==> src/rtl/pos_decoder_3to8_pkg.sv <==
// ---------------------------------------------------------------------------
// pos_decoder_3to8_pkg
// Shared constants and types for the position-to-bitmask decoder.
//   WORD_W  : width of the reconstructed bitmask word
//   POS_W   : width of a bit-position beat (0 = MSB)
//   CNT_W   : width of the set-bit count (must hold 0..WORD_W)
//   state_t : two-state control type (accumulating / output stage full)
//   popcount: number of set bits in a word
// ---------------------------------------------------------------------------
package pos_decoder_3to8_pkg;

  localparam int WORD_W = 8;
  localparam int POS_W  = 3;
  localparam int CNT_W  = 4;

  // ST_ACCUM: a word is being gathered (or nothing is in flight).
  // ST_FULL : the output stage holds a finished word awaiting handshake.
  typedef enum logic {
    ST_ACCUM = 1'b0,
    ST_FULL  = 1'b1
  } state_t;

  // Counts the ones in a word; the count width covers the all-ones case.
  function automatic logic [CNT_W-1:0] popcount(input logic [WORD_W-1:0] v);
    logic [CNT_W-1:0] c;
    c = '0;
    for (int i = 0; i < WORD_W; i++) begin
      c = c + CNT_W'(v[i]);
    end
    return c;
  endfunction

endpackage

==> src/rtl/pos_decoder_3to8_onehot.sv <==
// ---------------------------------------------------------------------------
// onehot_decoder_3to8
// Combinational MSB-first position decoder.
//   i_pos    : bit position, 0 selects bit 7, 7 selects bit 0
//   i_en     : when low the output is all zeros
//   o_onehot : one-hot word with bit (7 - i_pos) set when enabled
// ---------------------------------------------------------------------------
module onehot_decoder_3to8
  import pos_decoder_3to8_pkg::*;
(
  input  logic [POS_W-1:0]  i_pos,
  input  logic              i_en,
  output logic [WORD_W-1:0] o_onehot
);

  // Positions count from the MSB, so the target index is mirrored.
  always_comb begin
    o_onehot = '0;
    if (i_en) begin
      o_onehot[POS_W'(WORD_W - 1) - i_pos] = 1'b1;
    end
  end

endmodule

==> src/rtl/pos_decoder_3to8.sv <==
// ---------------------------------------------------------------------------
// pos_decoder_3to8
// Rebuilds an 8-bit bitmask from a stream of MSB-first bit-position beats.
// Positions within a word must strictly ascend; violations (or a zero-word
// marker arriving after positions) flag the word with out_err.
//   clk, reset   : rising-edge clock, asynchronous active-high reset
//   in_valid     : position beat present
//   in_ready     : beat accepted when in_valid && in_ready
//   in_pos       : bit position, 0 = bit 7 ... 7 = bit 0
//   in_zero      : beat marks an all-zero word (implies last, pos ignored)
//   in_last      : final position beat of the word
//   out_valid    : reconstructed word available
//   out_ready    : downstream accepts word when out_valid && out_ready
//   out_bitmask  : reconstructed word
//   out_count    : number of set bits in out_bitmask
//   out_err      : word broke ordering / zero rules
// ---------------------------------------------------------------------------
module pos_decoder_3to8
  import pos_decoder_3to8_pkg::*;
(
  input  logic              clk,
  input  logic              reset,
  input  logic              in_valid,
  output logic              in_ready,
  input  logic [POS_W-1:0]  in_pos,
  input  logic              in_zero,
  input  logic              in_last,
  output logic              out_valid,
  input  logic              out_ready,
  output logic [WORD_W-1:0] out_bitmask,
  output logic [CNT_W-1:0]  out_count,
  output logic              out_err
);

  state_t              r_state;
  logic [WORD_W-1:0]   r_acc;
  logic                r_err;
  logic [POS_W-1:0]    r_lastPos;
  logic                r_first;
  logic [WORD_W-1:0]   r_outBitmask;
  logic [CNT_W-1:0]    r_outCount;
  logic                r_outErr;

  logic [WORD_W-1:0]   w_decoded;
  logic                w_accept;
  logic                w_complete;
  logic                w_orderErr;
  logic                w_zeroErr;
  logic [WORD_W-1:0]   w_word;
  logic                w_wordErr;

  // A zero-word beat carries no position, so the decoder is gated off.
  onehot_decoder_3to8 u_decoder (
    .i_pos    (in_pos),
    .i_en     (!in_zero),
    .o_onehot (w_decoded)
  );

  assign out_valid   = (r_state == ST_FULL);
  assign in_ready    = !out_valid || out_ready;
  assign out_bitmask = r_outBitmask;
  assign out_count   = r_outCount;
  assign out_err     = r_outErr;

  assign w_accept   = in_valid && in_ready;
  assign w_complete = w_accept && (in_last || in_zero);

  // The first beat of a word has no predecessor to compare against.
  assign w_orderErr = !in_zero && !r_first && (in_pos <= r_lastPos);
  assign w_zeroErr  = in_zero && (r_acc != '0);
  assign w_word     = in_zero ? r_acc : (r_acc | w_decoded);
  assign w_wordErr  = r_err || w_orderErr || w_zeroErr;

  // A completing beat moves the word to the output stage and resets the
  // accumulator in the same edge; a simultaneous output handshake is
  // covered because in_ready was already high, so the stage just reloads.
  always_ff @(posedge clk or posedge reset) begin
    if (reset) begin
      r_state      <= ST_ACCUM;
      r_acc        <= '0;
      r_err        <= 1'b0;
      r_lastPos    <= '0;
      r_first      <= 1'b1;
      r_outBitmask <= '0;
      r_outCount   <= '0;
      r_outErr     <= 1'b0;
    end else begin
      if (w_complete) begin
        r_outBitmask <= w_word;
        r_outCount   <= popcount(w_word);
        r_outErr     <= w_wordErr;
        r_state      <= ST_FULL;
        r_acc        <= '0;
        r_err        <= 1'b0;
        r_lastPos    <= '0;
        r_first      <= 1'b1;
      end else begin
        if (w_accept) begin
          r_acc     <= w_word;
          r_err     <= w_wordErr;
          r_lastPos <= in_pos;
          r_first   <= 1'b0;
        end
        if (out_valid && out_ready) begin
          r_state <= ST_ACCUM;
        end
      end
    end
  end

endmodule

==> config.mk <==
export PLATFORM = ihp-sg13g2
export DESIGN_NAME = pos_decoder_3to8
export DESIGN_NICKNAME = d
export VERILOG_FILES = /design/src/rtl/pos_decoder_3to8_pkg.sv /design/src/rtl/pos_decoder_3to8_onehot.sv /design/src/rtl/pos_decoder_3to8.sv
export SDC_FILE = /design/constraint.sdc
export NUM_CORES = 1
export LEC_CHECK = 0
export BUFFER_PORTS_ARGS = -buffer_cell sg13g2_buf_1
export CORE_ASPECT_RATIO = 1.5
export CORE_MARGIN = 17
export CORE_UTILIZATION = 46
export DETAILED_ROUTE_END_ITERATION = 16
export PLACE_DENSITY = 0.78
export SLEW_MARGIN = 30
export SYNTH_ARGS = -nofsm -noshare
export SYNTH_HDL_FRONTEND = slang
export SYNTH_SLANG_ARGS = --single-unit
==> constraint.sdc <==
create_clock -name clk -period 2.6 [get_ports clk]
set_input_delay 0.52 -clock clk [delete_from_list [all_inputs] [get_ports clk]]
set_output_delay 0.52 -clock clk [all_outputs]
set_load 0.005 [all_outputs]
==> ihp-sg13g2_excerpts/config.mk <==
# Excerpt of ihp-sg13g2/config.mk
# A value set with ?= is a default, which the design's own settings replace.
export DONT_USE_CELLS += \
sg13g2_lgcp_1 \
sg13g2_sighold \
sg13g2_slgcp_1 \
sg13g2_dfrbp_2
export IO_PLACER_V ?= Metal2
export IO_PLACER_H ?= Metal3
export CORE_MARGIN ?= 17.5
export PLACE_DENSITY ?= 0.65
export MIN_ROUTING_LAYER    ?= Metal2
export MAX_ROUTING_LAYER    ?= Metal5
==> ihp-sg13g2_excerpts/tech.lef <==
# Excerpt of ihp-sg13g2/lef/sg13g2_tech.lef
LAYER Metal1
  TYPE ROUTING ;
  DIRECTION HORIZONTAL ;
  PITCH 0.42 ;
  WIDTH 0.16 ;
END Metal1
LAYER Metal2
  TYPE ROUTING ;
  DIRECTION VERTICAL ;
  PITCH 0.48 ;
  WIDTH 0.20 ;
END Metal2
LAYER Metal3
  TYPE ROUTING ;
  DIRECTION HORIZONTAL ;
  PITCH 0.42 ;
  WIDTH 0.20 ;
END Metal3
LAYER Metal4
  TYPE ROUTING ;
  DIRECTION VERTICAL ;
  PITCH 0.48 ;
  WIDTH 0.20 ;
END Metal4
LAYER Metal5
  TYPE ROUTING ;
  DIRECTION HORIZONTAL ;
  PITCH 0.42 ;
  WIDTH 0.20 ;
END Metal5
# Excerpt of ihp-sg13g2/lef/sg13g2_stdcell.lef
SITE CoreSite
  CLASS CORE ;
  SIZE 0.48 BY 3.78 ;
END CoreSite
==> ihp-sg13g2_excerpts/setRC.tcl <==
# Excerpt of ihp-sg13g2/setRC.tcl
# kohm/um and pF/um, for estimates until the routed wires are extracted.
set_layer_rc -layer Metal2 -resistance 2.53519E-03 -capacitance 1.69121E-04
set_layer_rc -layer Metal3 -resistance 1.54329E-03 -capacitance 1.82832E-04
set_layer_rc -layer Metal4 -resistance 6.31424E-04 -capacitance 1.66454E-04
set_layer_rc -layer Metal5 -resistance 6.84051E-04 -capacitance 8.57431E-05
set_wire_rc -signal -resistance 2.07259E-03 -capacitance 1.73072E-04
set_wire_rc -clock -resistance 2.48603E-03 -capacitance 1.44812E-04
==> ihp-sg13g2_excerpts/cells.lib <==
/* Parts of the Liberty data used for synthesis and timing (excerpt, values as in the source). It
   holds, for a selection of cell families, the type with the most total area after synthesis of run
   1. It also covers part of the worst setup path after synthesis of run 1. Some of that path's arcs
   have their delay table, in full. Where several tables fit an arc's edges, the slowest sets its
   delay; tables that set no delay on this path are left out. Other cells, attributes and tables are
   omitted. */
/* ihp-sg13g2/lib/sg13g2_stdcell_typ_1p20V_25C.lib */
library (sg13g2_stdcell_typ_1p20V_25C) {
  delay_model : table_lookup;
  capacitive_load_unit (1,pf);
  leakage_power_unit : "1pW";
  time_unit : "1ns";
  voltage_unit : "1V";
  input_threshold_pct_fall : 50;
  input_threshold_pct_rise : 50;
  nom_temperature : 25;
  nom_voltage : 1.2;
  output_threshold_pct_fall : 50;
  output_threshold_pct_rise : 50;
  slew_lower_threshold_pct_fall : 20;
  slew_lower_threshold_pct_rise : 20;
  slew_upper_threshold_pct_fall : 80;
  slew_upper_threshold_pct_rise : 80;
  operating_conditions (sg13g2_stdcell_typ_1p20V_25C) {
    process : 1;
    temperature : 25;
    voltage : 1.2;
  }
  lu_table_template (TIMING_DELAY_7x7ds1) {
    variable_1 : input_net_transition;
    variable_2 : total_output_net_capacitance;
  }
  cell (sg13g2_a21oi_1) {
    area : 9.072;
    cell_leakage_power : 114.477;
    pin (Y) {
      direction : "output";
      function : "!((A1*A2)+B1)";
    }
    pin (A1) {
      direction : "input";
      capacitance : 0.00301392;
    }
    pin (A2) {
      direction : "input";
      capacitance : 0.00304949;
    }
    pin (B1) {
      direction : "input";
      capacitance : 0.00287829;
    }
  }
  cell (sg13g2_a221oi_1) {
    area : 14.5152;
    pin (Y) {
      direction : "output";
      function : "!((A1*A2)+(B1*B2)+C1)";
      timing () {
        related_pin : "A1";
        timing_sense : negative_unate;
        timing_type : combinational;
        when : "(A2 * B1 * !B2 * !C1)";
        cell_rise (TIMING_DELAY_7x7ds1) {
          index_1 ("0.0186, 0.0966, 0.174, 0.3294, 0.6408, 1.263, 2.5074");
          index_2 ("0.001, 0.0234, 0.039, 0.0648, 0.108, 0.18, 0.3");
          values ( \
            "0.10679, 0.30735, 0.444921, 0.671691, 1.05128, 1.68375, 2.7378", \
            "0.135137, 0.3378, 0.475713, 0.703604, 1.08316, 1.71695, 2.77014", \
            "0.154811, 0.360753, 0.498959, 0.72667, 1.1073, 1.73988, 2.79421", \
            "0.183059, 0.401952, 0.541986, 0.770378, 1.15091, 1.784, 2.83895", \
            "0.219355, 0.471195, 0.61993, 0.854234, 1.2376, 1.87153, 2.92674", \
            "0.256057, 0.574737, 0.74316, 0.998888, 1.39894, 2.04265, 3.09675", \
            "0.29415, 0.717137, 0.92849, 1.22462, 1.67253, 2.3567, 3.43885" \
          );
        }
      }
    }
    pin (A1) {
      direction : "input";
      capacitance : 0.00296655;
    }
    pin (A2) {
      direction : "input";
      capacitance : 0.00300247;
    }
    pin (B1) {
      direction : "input";
      capacitance : 0.00292453;
    }
    pin (B2) {
      direction : "input";
      capacitance : 0.00302059;
    }
    pin (C1) {
      direction : "input";
      capacitance : 0.0028559;
    }
  }
  cell (sg13g2_dfrbpq_1) {
    area : 48.9888;
    cell_leakage_power : 510.516;
    pin (Q) {
      direction : "output";
      function : "IQ";
    }
    pin (CLK) {
      direction : "input";
      capacitance : 0.00276968;
    }
    pin (D) {
      direction : "input";
      capacitance : 0.00141962;
    }
    pin (RESET_B) {
      direction : "input";
      capacitance : 0.00508666;
    }
    ff (IQ,IQN) {
      clear : "RESET_B'";
      clocked_on : "CLK";
      next_state : "D";
    }
  }
  cell (sg13g2_nand2_1) {
    area : 7.2576;
    cell_leakage_power : 81.2456;
    pin (Y) {
      direction : "output";
      function : "!(A*B)";
    }
    pin (A) {
      direction : "input";
      capacitance : 0.00288593;
    }
    pin (B) {
      direction : "input";
      capacitance : 0.00297812;
    }
  }
  cell (sg13g2_nand3b_1) {
    area : 12.7008;
    pin (Y) {
      direction : "output";
      function : "!(!A_N*B*C)";
      timing () {
        related_pin : "C";
        timing_sense : negative_unate;
        timing_type : combinational;
        cell_fall (TIMING_DELAY_7x7ds1) {
          index_1 ("0.0186, 0.0966, 0.174, 0.3294, 0.6408, 1.263, 2.5074");
          index_2 ("0.001, 0.0234, 0.039, 0.0648, 0.108, 0.18, 0.3");
          values ( \
            "0.0602347, 0.196311, 0.289526, 0.443685, 0.701302, 1.13078, 1.84671", \
            "0.0852217, 0.226951, 0.320666, 0.475036, 0.733121, 1.16292, 1.87931", \
            "0.10193, 0.253028, 0.347963, 0.502714, 0.761096, 1.19073, 1.90678", \
            "0.125252, 0.297875, 0.3982, 0.556315, 0.81563, 1.24579, 1.96327", \
            "0.156048, 0.372453, 0.48493, 0.655241, 0.923731, 1.35708, 2.07363", \
            "0.194118, 0.488339, 0.623842, 0.820704, 1.115, 1.57035, 2.29791", \
            "0.252543, 0.653643, 0.835225, 1.07949, 1.42691, 1.93549, 2.71271" \
          );
        }
      }
    }
    pin (A_N) {
      direction : "input";
      capacitance : 0.00222256;
    }
    pin (B) {
      direction : "input";
      capacitance : 0.00297309;
    }
    pin (C) {
      direction : "input";
      capacitance : 0.00298984;
    }
  }
  cell (sg13g2_nor2_1) {
    area : 7.2576;
    cell_leakage_power : 82.9235;
    pin (Y) {
      direction : "output";
      function : "!(A+B)";
    }
    pin (A) {
      direction : "input";
      capacitance : 0.00304068;
    }
    pin (B) {
      direction : "input";
      capacitance : 0.00291906;
    }
  }
  cell (sg13g2_o21ai_1) {
    area : 9.072;
    cell_leakage_power : 126.64;
    pin (Y) {
      direction : "output";
      function : "!((A1+A2)*B1)";
    }
    pin (A1) {
      direction : "input";
      capacitance : 0.00337155;
    }
    pin (A2) {
      direction : "input";
      capacitance : 0.0033406;
    }
    pin (B1) {
      direction : "input";
      capacitance : 0.00320963;
    }
  }
}
**Word level (Yosys, flattened, before mapping)**

Cells that the tools add are included.

- $add $sub $neg: 8
- Order comparisons: 3
- Mux-type cells: 14
- Bitwise gates (word level): 1
- Reductions and logical operators: 17

Operator list:

| cell | number |
|---|---|
| 8-bit 2-to-1 mux | 4 |
| 4-bit by 1-bit adder with 4-bit output | 4 |
| 8-bit bitwise OR | 1 |
| 8-bit nonzero test | 1 |
| 1-bit logical AND | 7 |
| 1-bit 2-to-1 mux | 7 |
| 3-bit 2-to-1 mux | 2 |
| 3-bit by 1-bit adder with 4-bit output | 1 |
| 1-bit logical OR | 4 |
| 3-bit by 4-bit < comparator with 1-bit output (second input constant) | 1 |
| 2-bit nonzero test | 2 |
| 2-bit by 1-bit adder with 3-bit output | 1 |
| 1-bit demux with 3-bit select | 1 |
| 3-bit by 1-bit greater-or-equal comparator with 1-bit output (second input constant) | 1 |
| 3-bit less-or-equal comparator | 1 |
| 1-bit zero test | 3 |
| 3-bit subtractor (first input constant) | 1 |
| 1-bit by 1-bit adder with 2-bit output | 1 |

- Register bits after elaboration: 27
- Input port bits: 9
- Output and inout port bits: 15
- Logic and storage cells: 51

**Depth between registers and ports, before layout**

Gate-level depths: netlist of run 1.

- Depth after elaboration: 15
- Depth in mapped cells: 9
- Gate-level depth less buffers: 8

**Modules after synthesis**

A second synthesis of run 1 with hierarchy kept.

- Cell total of the unflattened synthesis: 197
- Area, all modules: 2855.7 um^2

By module, submodules not included:

| module | times used | cells each | area each (um^2) | seq. area each (um^2) |
|---|---|---|---|---|
| pos_decoder_3to8 | 1 | 184 | 2736.0 | 1322.7 |
| onehot_decoder_3to8 | 1 | 13 | 119.8 | 0.0 |

**Worst setup path before layout of run 1**

OpenSTA, ideal clock, no wires.

- Kind: input port to flip-flop
- From: input port in_pos[2]
- To: register r_outCount[2], in the netlist out_count[2]
- Setup time: 0.122 ns
- Arrival time: 1.723 ns
- Required time: 2.478 ns
- Path slack: 0.756 ns
- Cell stages on the path: 9
- Path buffers: 1
- Cells stage by stage: buf_8 > nand3b_1 > nand2b_2 > and2_1 > a221oi_1 > or2_2 > a22oi_1 > nor3_2 > mux2_1

- Word-level cells in the longest chain between the ends: 15
- Elaborated cells between the ends (all ways): 16
- Those cells by class: add/sub: 8; order compare: 2; mux: 4; bitwise: 1; reduce/logical: 1

RTL lines:

| what | RTL line | source |
|---|---|---|
| from (decl) | pos_decoder_3to8.sv:25 | `input logic [POS_W-1:0] in_pos,` |
| 3-bit subtractor * | pos_decoder_3to8_onehot.sv:20 | `o_onehot[POS_W'(WORD_W - 1) - i_pos] = 1'b1;` |
| 3-bit by 4-bit < comparator with 1-bit output (not written as such) or 3-bit by 1-bit greater-or-equal comparator with 1-bit output (tied branches) | pos_decoder_3to8_onehot.sv:20 |  |
| 1-bit logical AND (not written as such) | pos_decoder_3to8_onehot.sv:20 |  |
| 1-bit 2-to-1 mux (not written as such) | pos_decoder_3to8_onehot.sv:20 |  |
| 1-bit demux with 3-bit select * | pos_decoder_3to8_onehot.sv:20 |  |
| 8-bit 2-to-1 mux * | pos_decoder_3to8_onehot.sv:19 | `if (i_en) begin` |
| 8-bit bitwise OR * | pos_decoder_3to8.sv:71 | `assign w_word = in_zero ? r_acc : (r_acc \| w_decoded);` |
| 8-bit 2-to-1 mux * | pos_decoder_3to8.sv:71 |  |
| 1-bit by 1-bit adder with 2-bit output | pos_decoder_3to8_pkg.sv:28 | `c = c + CNT_W'(v[i]);` |
| 2-bit by 1-bit adder with 3-bit output | pos_decoder_3to8_pkg.sv:28 |  |
| 3-bit by 1-bit adder with 4-bit output | pos_decoder_3to8_pkg.sv:28 |  |
| 4-bit by 1-bit adder with 4-bit output (3 in a row) | pos_decoder_3to8_pkg.sv:28 |  |
| 4-bit by 1-bit adder with 4-bit output * | pos_decoder_3to8_pkg.sv:28 |  |
| to (signal assigned) | pos_decoder_3to8.sv:90 | `r_outCount <= popcount(w_word);` |
| to (decl) | pos_decoder_3to8.sv:41 | `logic [CNT_W-1:0] r_outCount;` |

Mark *: on every way between the ends. The rest lies on a longest branch, timed or not.
A chain may end at the register's enable or synchronous reset.

**Final worst setup path of run 1**

- From: input port in_pos[0]
- To: register r_outCount[2], in the netlist out_count[2]

Same word-level chain as after synthesis.

**Cells and area after synthesis of run 1, for the excerpt's cell types**

Instances and area:

| library cell | number | area of all instances (um^2) |
|---|---|---|
| dfrbpq_1 | 27 | 1322.7 |
| o21ai_1 | 26 | 235.9 |
| a21oi_1 | 21 | 190.5 |
| nand2_1 | 26 | 188.7 |
| nor2_1 | 22 | 159.7 |
| a221oi_1 | 5 | 72.6 |
| nand3b_1 | 1 | 12.7 |
| other types (25) | 81 | 830.8 |
| all cells | 209 | 3013.6 |

**Cell delays on the worst setup path before layout of run 1**

OpenSTA, ideal clock, no wires.

- Kind: input port to flip-flop
- Input arrival: 0.5200 ns

Arcs:

| library cell | timing arc | transitions | input slew (ns) | fanout | load capacitance (pF) | arc delay (ns) | arrival at the output (ns) |
|---|---|---|---|---|---|---|---|
| buf_8 | A to X | rise to rise | 0.0000 | 10 | 0.0319 | 0.0589 | 0.5789 |
| nand3b_1 | C to Y | rise to fall | 0.0285 | 5 | 0.0129 | 0.1358 | 0.7148 |
| nand2b_2 | A_N to Y | fall to fall | 0.1313 | 3 | 0.0084 | 0.1510 | 0.8657 |
| and2_1 | A to X | fall to fall | 0.0436 | 5 | 0.0144 | 0.1010 | 0.9667 |
| a221oi_1 | A1 to Y | fall to rise | 0.0553 | 5 | 0.0150 | 0.2458 | 1.2126 |
| or2_2 | A to X | rise to rise | 0.2539 | 3 | 0.0118 | 0.1758 | 1.3884 |
| a22oi_1 | B1 to Y | rise to fall | 0.0470 | 1 | 0.0054 | 0.0678 | 1.4562 |
| nor3_2 | C to Y | fall to rise | 0.0757 | 2 | 0.0078 | 0.0948 | 1.5510 |
| mux2_1 | S to X | rise to fall | 0.0930 | 1 | 0.0014 | 0.1717 | 1.7227 |

- Arrival time: 1.7227 ns
- Required time: 2.4783 ns
- Path slack: 0.7556 ns

==> impl_metrics.json, run 1 <==
{
  "status": "complete, no violations",
  "drt_pre_antenna_iters": 4,
  "dieHeight_um": 133,
  "ctsHtreeMaxLevel": 2,
  "crit_reg_reg_endpoint": "out_count[2]",
  "max_fanout_violation_count": 0,
  "metal3_wirelength_mm": 2.15,
  "arrival_ps": 2120,
  "syn-mean-instance-area_um2": 14.4,
  "vias": 1606,
  "cts_root_buf": "sg13g2_buf_4",
  "drv_cap": 0,
  "kind_of_capture_point_of_the_worst_setup_path": "flip-flop",
  "timing.hold.worst.class": "reg2reg",
  "irDropWorstVdd_uv": 1810,
  "initial_utilization_pct": 48.5,
  "wire_length_of_the_first_global_routing_pass_mm": 9.18,
  "timing.setup.tns_ps": 0,
  "antenna-diode-count": 0,
  "wl_per_cell_um": 23.2,
  "worstSkewPairLatency_ps": 200,
  "num-nets-final": 252,
  "post_synth_most_frequent_cells": "sg13g2_dfrbpq_1, sg13g2_nand2_1, sg13g2_o21ai_1",
  "skew_ps": 2.64,
  "placement_rows": 25,
  "wirelength_mm": 5.61,
  "postSynthCellCount": 209,
  "max_slew_margin_pct": 86.6,
  "slowest_stage": "sg13g2_a221oi_1",
  "post-route-cell-area_um2": 3260,
  "core-area_um2": 6210,
  "cts_inserted_buffers": 5,
  "yosysMostFrequentCell": "sg13g2_dfrbpq_1",
  "route.metal4.wl_um": 445,
  "synth_largest_type_area_fraction_pct": 43.9,
  "critical_path.max_fanout": 7,
  "antenna_violations_before_repair": 0,
  "p_leak_nw": 193,
  "fraction_of_layout_instances_using_a_drive_strength_above_1_pct": 4.55,
  "slew_viols_final": 0,
  "finalHoldViolCount": 0,
  "cts_tree": "done",
  "finalWeightedCongestion": 0.475,
  "yosys_most_used_dff": "sg13g2_dfrbpq_1",
  "floorplan.tapcells": 0,
  "clock_tree_sinks": 27,
  "crit_path_max_cell_delay_ps": 330,
  "detail_route.wirelength.metal2_mm": 3.01,
  "cts.reportedPaths.clkPinSlew_ps": 50,
  "timing.critical_path.from_type": "input port",
  "hold_start": "out_bitmask[5]",
  "grt_overflow": 0,
  "detailed_place.area_um2": 3190,
  "synth_warnings": 1,
  "timing.reg2reg.worst_path_depth": 7,
  "max_slew.worst_pin.slew_ps": 336,
  "post-dp-hpwl_mm": 4.54,
  "synth-seq-cells": 27,
  "r2r_start": "r_acc[3]",
  "cts_max_path_bufs": 2,
  "setup.reg_to_reg.worst_slack_ps": 950,
  "synth.largest_area_cell": "sg13g2_dfrbpq_1",
  "port-buffer-count": 23,
  "synth_area_leaders": "sg13g2_dfrbpq_1, sg13g2_o21ai_1, sg13g2_a21oi_1, sg13g2_nand2_1, sg13g2_nor2_1",
  "dr_iter_0_viols": 118,
  "crit_path_buffers_inverters": 2,
  "grt_max_degree": 9,
  "drt_drc_violations_left": 0,
  "finalCritPeriodShare_pct": 78.2,
  "critPathKind": "in2reg",
  "setup-violations-final": 0,
  "floorplan.io_pins": 24,
  "groute.usage.overall_pct": 6.32,
  "hold_depth": 2,
  "cp_data_required_time_ps": 2690,
  "crit_path_from": "in_pos[0]",
  "final_period_minus_worst_setup_slack_ps": 2030,
  "critical_path.cell_chain": "buf_1, buf_1, mux2_1, nand2b_2, nand4_1, a221oi_1, or2_2, a22oi_1, nor3_2, mux2_1",
  "hold_fix_buffers_at_cts": 0,
  "count_of_instances_resized_after_the_clock_tree_is_built": 0,
  "dieWidth_um": 100,
  "synthesis.nets": 218,
  "detail-route-antenna-nets": 0,
  "top_delay_family_on_crit_path": "simple AND/OR/NAND/NOR gates",
  "timing.fmax_ghz": 0.492,
  "whs_endpoint": "out_bitmask[5]",
  "netlist_area_um2": 3010,
  "routed_via_density": 6.64,
  "synthDistinctLibCells": 32,
  "rsz0062_at_grt": "no",
  "syn2layout_area_growth_pct": 8.31,
  "power.density_nw_per_um2": 278,
  "post-cts-setup-buffers": 0,
  "number_of_global_route_vias_before_repair": 1507,
  "synth-seq-area-share_pct": 43.9,
  "die_area_um2": 13300
}
## worst min-delay path: cells and delay by family, from the launching register on
family,cells,cell delay [ps]
flip-flops,1,180
AND/OR/NAND/NOR,1,30
AO/OA/AOI/OAI,1,40
## flip-flops by register name (all words and copies together) (netlist names)
signal,cells
out_bitmask,8
out_count,4
out_err,1
out_valid,1
r_acc,8
r_err,1
r_first,1
r_lastPos,3
## final cells by class
| type | instances | area [um2] |
|---|---|---|
| clock inverter | 1 | 5.44 |
| fill | 384 | 2950 |
| timing repair buffer | 35 | 254 |
| multi-input combinational | 165 | 1560 |
| clock buffer | 5 | 72.6 |
| sequential | 27 | 1320 |
| inverter | 9 | 49.0 |
## where the power goes
| group | switching (mW) | internal [mW] |
|---|---|---|
| Sequential | 0.0123 | 0.605 |
| Clock | 0.0830 | 0.0722 |
| Combinational | 0.0808 | 0.0522 |
## kinds of logic (layout without fill, tap and decap cells)
group,after synthesis,after routing,share of synthesized area [%]
mux,2,2,1.20
flops,27,27,43.9
xor+xnor,5,5,2.41
buf+inv,17,50,4.33
simple gates,96,96,27.6
compound gates,62,62,20.5
## how the worst max path moves through the flow
stage | end | slack (ps) | cells after the start
after floorplan | out_count[2] | 760 | 9
after global placement | out_count[2] | 440 | 10
after detailed placement | out_count[2] | 400 | 10
after CTS | out_count[2] | 610 | 10
after global routing | out_count[2] | 460 | 10
final | out_count[2] | 570 | 10
## metal layers
metal	up-vias	global-route usage (%)	share of wire [%]
Metal1	811	-	-
Metal2	718	17.3	54
Metal3	75	8.57	38
Metal4	2	0.284	7.9
Metal5	-	0	0.018
## per-stage QoR
stage               util, %  setup slack (ps)  std cells  hold slack (ps)  total power [mW]
finish                 52.5               566        242              285             0.906
global route           52.5               457        242              303             0.946
CTS                    52.5               608        242              289             0.913
detailed placement     51.3               399        236              275             0.759
global placement       51.3               444        236              270             0.756
floorplan                 -               756        209              262             0.716
## placed cells by master (no fill, tap or decap), types with 2 or more instances in the layout
| master | instances |
|---|---|
| sg13g2_o21ai_1 | 26 |
| sg13g2_nor4_1 | 2 |
| sg13g2_nand2_1 | 26 |
| sg13g2_buf_1 | 35 |
| sg13g2_nand3_1 | 7 |
| sg13g2_mux2_1 | 2 |
| sg13g2_and2_1 | 5 |
| sg13g2_or2_2 | 2 |
| sg13g2_nor2b_1 | 5 |
| sg13g2_nor2_1 | 22 |
| sg13g2_a221oi_1 | 5 |
| sg13g2_or2_1 | 4 |
| sg13g2_xnor2_1 | 4 |
| sg13g2_dfrbpq_1 | 27 |
| sg13g2_inv_1 | 10 |
| sg13g2_or3_1 | 2 |
| sg13g2_nand2b_1 | 7 |
| sg13g2_a21o_1 | 6 |
| sg13g2_a22oi_1 | 4 |
| sg13g2_nand4_1 | 2 |
| sg13g2_buf_4 | 5 |
| sg13g2_nor3_1 | 5 |
| sg13g2_a21oi_1 | 21 |
(Power assumes the default switching activity.)
==> run 2: changes to the inputs <==
==> constraint.sdc (replaced) <==
create_clock -name clk -period 1.9 [get_ports clk]
set_input_delay 0.38 -clock clk [delete_from_list [all_inputs] [get_ports clk]]
set_output_delay 0.38 -clock clk [all_outputs]
set_load 0.005 [all_outputs]
==> impl_metrics.json, run 2 (synthesis results as in run 1) <==
{
  "routed_via_density": 6.40,
  "floorplan.io_pins": 24,
  "die_area_um2": 13300,
  "syn2layout_area_growth_pct": 12.6,
  "irDropWorstVdd_uv": 2030,
  "hold_depth": 2,
  "ctsHtreeMaxLevel": 2,
  "critPathKind": "in2reg",
  "setup.reg_to_reg.worst_slack_ps": 370,
  "status": "complete, no violations",
  "cts_tree": "done",
  "crit_path_buffers_inverters": 2,
  "grt_max_degree": 9,
  "whs_endpoint": "out_bitmask[4]",
  "finalPower_mw": 1.26,
  "count_of_instances_resized_after_the_clock_tree_is_built": 0,
  "placement_rows": 25,
  "timing.fmax_ghz": 0.597,
  "r2r_start": "r_acc[1]",
  "slew_viols_final": 0,
  "cp_common_cell": "sg13g2_buf_1",
  "drt_drc_violations_left": 0,
  "final_period_minus_worst_setup_slack_ps": 1680,
  "initial_utilization_pct": 48.5,
  "wire_length_of_the_first_global_routing_pass_mm": 9.90,
  "cts_inserted_buffers": 5,
  "hold_start": "out_bitmask[4]",
  "sequential_cell_area_um2": 1320,
  "p_leak_nw": 189,
  "fraction_of_layout_instances_using_a_drive_strength_above_1_pct": 5.79,
  "setup-violations-final": 0,
  "clock_tree_sinks": 27,
  "worstSkewPairLatency_ps": 190,
  "dr_iter_0_viols": 163,
  "setup_ws_ps": 224,
  "filler_cell_count": 359,
  "worst-path-stages": 10,
  "cts_max_path_bufs": 2,
  "slowest_stage": "sg13g2_a21oi_1",
  "top_delay_family_on_crit_path": "simple AND/OR/NAND/NOR gates",
  "cts.reportedPaths.clkPinSlew_ps": 50,
  "port-buffer-count": 23,
  "number_of_global_route_vias_before_repair": 1619,
  "layout.cells.most_common": "sg13g2_buf_1",
  "finalHoldViolCount": 0,
  "hold_fix_buffers_at_cts": 0,
  "fin_util_pct": 54.6,
  "wirelength_mm": 5.95,
  "antenna_violations_before_repair": 0,
  "detail-route-antenna-nets": 0,
  "arrival_ps": 1750,
  "minimum_setup_slack_after_placement_ps": 39.0,
  "max_slew.worst_pin.slew_ps": 257,
  "dieWidth_um": 100,
  "crit_path_max_cell_delay_ps": 190,
  "post-cts-setup-buffers": 0,
  "drt_pre_antenna_iters": 4,
  "multi_input_comb_area_um2": 1560,
  "grt_overflow": 0,
  "dieHeight_um": 133,
  "crit_reg_reg_endpoint": "out_count[2]",
  "metal3_wirelength_mm": 2.15,
  "detail_route.wirelength.metal2_mm": 3.23,
  "drv_cap": 0,
  "floorplan.tapcells": 0,
  "max_fanout_violation_count": 0,
  "route.metal4.wl_um": 574,
  "core-area_um2": 6210,
  "timing.setup.tns_ps": 0,
  "kind_of_capture_point_of_the_worst_setup_path": "flip-flop",
  "max_slew_margin_pct": 89.8,
  "power.density_nw_per_um2": 370,
  "finalWeightedCongestion": 0.474,
  "rsz0062_at_grt": "no",
  "wl_per_cell_um": 23.0,
  "antenna-diode-count": 0,
  "timing.critical_path.from_type": "input port",
  "finalCritPeriodShare_pct": 88.2,
  "most-common-layout-cells": "sg13g2_buf_1, sg13g2_dfrbpq_1, sg13g2_nand2_1, sg13g2_o21ai_1, sg13g2_nor2_1",
  "post-dp-hpwl_mm": 4.93,
  "groute.usage.overall_pct": 6.77,
  "num-nets-final": 269,
  "cp_data_required_time_ps": 1980,
  "vias": 1657,
  "critical_path.max_fanout": 8,
  "critical_path.cell_chain": "buf_1, nor2_1, a21oi_1, nand3_1, a221oi_1, buf_1, or2_2, a22oi_1, nor3_2, mux2_1",
  "timing.hold.worst.class": "reg2reg",
  "cts_root_buf": "sg13g2_buf_4",
  "timing.reg2reg.worst_path_depth": 9,
  "skew_ps": 4.71
}
## run 2: changes by cell type in the layout (fill, tap and decap cells not counted), sizes merged
cell  change
buf      +17
## run 2: report_power, final
part           switching [mW]  total, mW  internal (mW)
clock                   0.117      0.216         0.0990
combinational           0.116      0.195         0.0788
sequential             0.0170      0.845          0.828
total                   0.250       1.26           1.01
## run 2: how the worst max path moves through the flow
| stage | startpoint | end | slack (ps) |
|---|---|---|---|
| 5_1_grt | in_pos[0] | out_count[2] | 70 |
| 6_report | in_pos[0] | out_count[2] | 220 |
| 3_5_place_dp | in_pos[0] | out_count[2] | 40 |
| 3_3_place_gp | in_pos[1] | out_count[2] | 80 |
| 4_1_cts | in_pos[0] | out_count[2] | 240 |
| 2_1_floorplan | in_pos[2] | out_count[2] | 200 |
## run 2: final cells by class
class / instances / area share (%)
Multi-Input combinational cell: 165 / 46.0
Clock buffer: 5 / 2.14
Timing Repair Buffer: 52 / 11.3
Clock inverter: 1 / 0.160
Sequential cell: 27 / 39.0
Inverter: 9 / 1.44
## run 2: stage by stage
| step | hold slack, ps | instances | instance area, um2 |
|---|---|---|---|
| 5_1_grt | 302 | 259 | 3390 |
| 2_1_floorplan | 262 | 209 | 3010 |
| 3_3_place_gp | 270 | 253 | 3320 |
| 6_report | 284 | 259 | 3390 |
| 3_5_place_dp | 275 | 253 | 3320 |
| 4_1_cts | 288 | 259 | 3390 |
## run 2: worst register-to-register path, stage delays in order, from the launching register on
cell	delay (ps)
sg13g2_dfrbpq_1	260
sg13g2_nand2_1	140
sg13g2_nand3_1	90
sg13g2_nand3_1	140
sg13g2_a221oi_1	160
sg13g2_buf_1	150
sg13g2_or2_2	120
sg13g2_a22oi_1	70
sg13g2_nor3_2	100
sg13g2_mux2_1	180
## run 2: routing by layer
metal   share of wire [%]  global-route usage [%]  vias up
Metal4                9.6                   0.639        0
Metal5                  0                       0        -
Metal2                 54                    19.0      723
Metal1                  -                       -      851
Metal3                 36                    8.57       83
==> run 3: changes to the inputs <==
--- a/config.mk
+++ b/config.mk
@@ -5,7 +5,7 @@
 export SDC_FILE = /design/constraint.sdc
 export NUM_CORES = 1
 export LEC_CHECK = 0
-export BUFFER_PORTS_ARGS = -buffer_cell sg13g2_buf_1
+export BUFFER_PORTS_ARGS = -buffer_cell sg13g2_buf_2
 export CORE_ASPECT_RATIO = 1.5
 export CORE_MARGIN = 17
 export CORE_UTILIZATION = 46
==> impl_metrics.json, run 3 (synthesis results as in run 1) <==
{
  "setup-violations-final": 0,
  "max_slew.worst_pin.slew_ps": 265,
  "antenna_violations_before_repair": 0,
  "initial_utilization_pct": 48.5,
  "num-nets-final": 268,
  "power.density_nw_per_um2": 370,
  "cts_root_buf": "sg13g2_buf_4",
  "crit_path_max_cell_delay_ps": 180,
  "placement_rows": 25,
  "max_fanout_violation_count": 0,
  "routed_via_density": 6.41,
  "detailed_place.area_um2": 3350,
  "ctsHtreeMaxLevel": 2,
  "grt_max_degree": 9,
  "wire_length_of_the_first_global_routing_pass_mm": 10.2,
  "detail-route-antenna-nets": 0,
  "minimum_setup_slack_after_placement_ps": 84.5,
  "critical_path.cell_chain": "buf_2, buf_1, nor2_1, nand2b_1, a22oi_1, a221oi_1, buf_1, o21ai_1, and4_1, nor3_2, mux2_1",
  "die_area_um2": 13300,
  "finalCritPeriodShare_pct": 86.0,
  "wl_per_cell_um": 23.2,
  "kind_of_capture_point_of_the_worst_setup_path": "flip-flop",
  "post-route-cell-area_um2": 3420,
  "rsz0062_at_grt": "no",
  "most-common-layout-cells": "sg13g2_dfrbpq_1, sg13g2_buf_1, sg13g2_nand2_1, sg13g2_o21ai_1, sg13g2_buf_2",
  "worstSkewPairLatency_ps": 200,
  "hold_start": "out_bitmask[5]",
  "dieHeight_um": 133,
  "post-dp-hpwl_mm": 4.89,
  "grt_overflow": 0,
  "syn2layout_area_growth_pct": 13.6,
  "fraction_of_layout_instances_using_a_drive_strength_above_1_pct": 13.6,
  "top_delay_family_on_crit_path": "simple AND/OR/NAND/NOR gates",
  "max_slew_margin_pct": 89.4,
  "post-cts-setup-buffers": 0,
  "wirelength_mm": 5.98,
  "irDropWorstVdd_uv": 2950,
  "cts_tree": "done",
  "final_period_minus_worst_setup_slack_ps": 1630,
  "r2r_start": "r_acc[5]",
  "number_of_global_route_vias_before_repair": 1656,
  "timing.fmax_ghz": 0.612,
  "drt_drc_violations_left": 0,
  "skew_ps": 5.82,
  "vias": 1653,
  "clock_tree_sinks": 27,
  "cp_common_cell": "sg13g2_buf_1",
  "drt_pre_antenna_iters": 4,
  "timing.hold.worst.class": "reg2reg",
  "timing.critical_path.from_type": "input port",
  "critPathKind": "in2reg",
  "crit_path_buffers_inverters": 3,
  "fin_util_pct": 55.1,
  "setup.reg_to_reg.worst_slack_ps": 360,
  "cts_inserted_buffers": 5,
  "port-buffer-count": 23,
  "slowest_stage": "sg13g2_mux2_1",
  "groute.usage.overall_pct": 6.95,
  "timing.setup.tns_ps": 0,
  "cp_data_required_time_ps": 1980,
  "cts_max_path_bufs": 2,
  "p_leak_nw": 181,
  "finalWeightedCongestion": 0.475,
  "count_of_instances_resized_after_the_clock_tree_is_built": 0,
  "whs_endpoint": "out_bitmask[5]",
  "core-area_um2": 6210,
  "timing.reg2reg.worst_path_depth": 9,
  "hold_slack_ps": 284,
  "dieWidth_um": 100,
  "critical_path.max_fanout": 8,
  "hold_fix_buffers_at_cts": 0,
  "antenna-diode-count": 0,
  "finalHoldViolCount": 0,
  "hold_depth": 2,
  "floorplan.io_pins": 24,
  "arrival_ps": 1710,
  "crit_reg_reg_endpoint": "out_count[2]",
  "cts.reportedPaths.clkPinSlew_ps": 50,
  "status": "complete, no violations",
  "drv_cap": 0,
  "dr_iter_0_viols": 120,
  "slew_viols_final": 0,
  "setup_ws_ps": 266,
  "floorplan.tapcells": 0,
  "filler_cell_count": 389
}
## run 3: cell types whose count changed in the layout (fill, tap and decap cells not counted), sizes merged
cell / before / now
buf: 57 / 56
## run 3: layout make-up
type,count,area [um2],area share [%]
Timing Repair Buffer,51,414,12.1
Inverter,9,49.0,1.43
Clock inverter,1,5.44,0.159
Sequential cell,27,1320,38.6
Multi-Input combinational cell,165,1560,45.6
Clock buffer,5,72.6,2.12
## run 3: metal layers
| metal | wire length, um | track usage, % | share of wire (%) |
|---|---|---|---|
| Metal2 | 3210 | 19.9 | 54 |
| Metal3 | 2260 | 8.80 | 38 |
| Metal4 | 516 | 0.213 | 8.6 |
| Metal5 | 0 | 0 | 0 |
## run 3: per-stage QoR
stage	std cells	power (mW)
after global placement	252	1.05
final	258	1.27
after detailed placement	252	1.06
after CTS	258	1.28
after global routing	258	1.33
after floorplan	209	0.980
## run 3: worst reg2reg max path: cells and delay by family (launching register included)
kind            cells  stage delay (ps)
simple gates        4              520
compound gates      3              350
flops               1              230
mux                 1              180
buf+inv             1              150
## run 3: worst max-delay path by stage
stage	startpoint	to	slack [ps]	cells past startpoint
after global placement	in_pos[1]	out_count[2]	110	11
after global routing	in_pos[1]	out_count[2]	200	10
after detailed placement	in_zero	out_count[2]	80	10
final	in_pos[1]	out_count[2]	270	11
after floorplan	in_pos[2]	out_count[2]	200	9
after CTS	in_zero	out_count[2]	300	10
## run 3: where the power goes
group | switching (mW) | internal [mW]
clock | 0.122 | 0.0991
combinational | 0.116 | 0.0862
sequential | 0.0161 | 0.827
total | 0.254 | 1.01
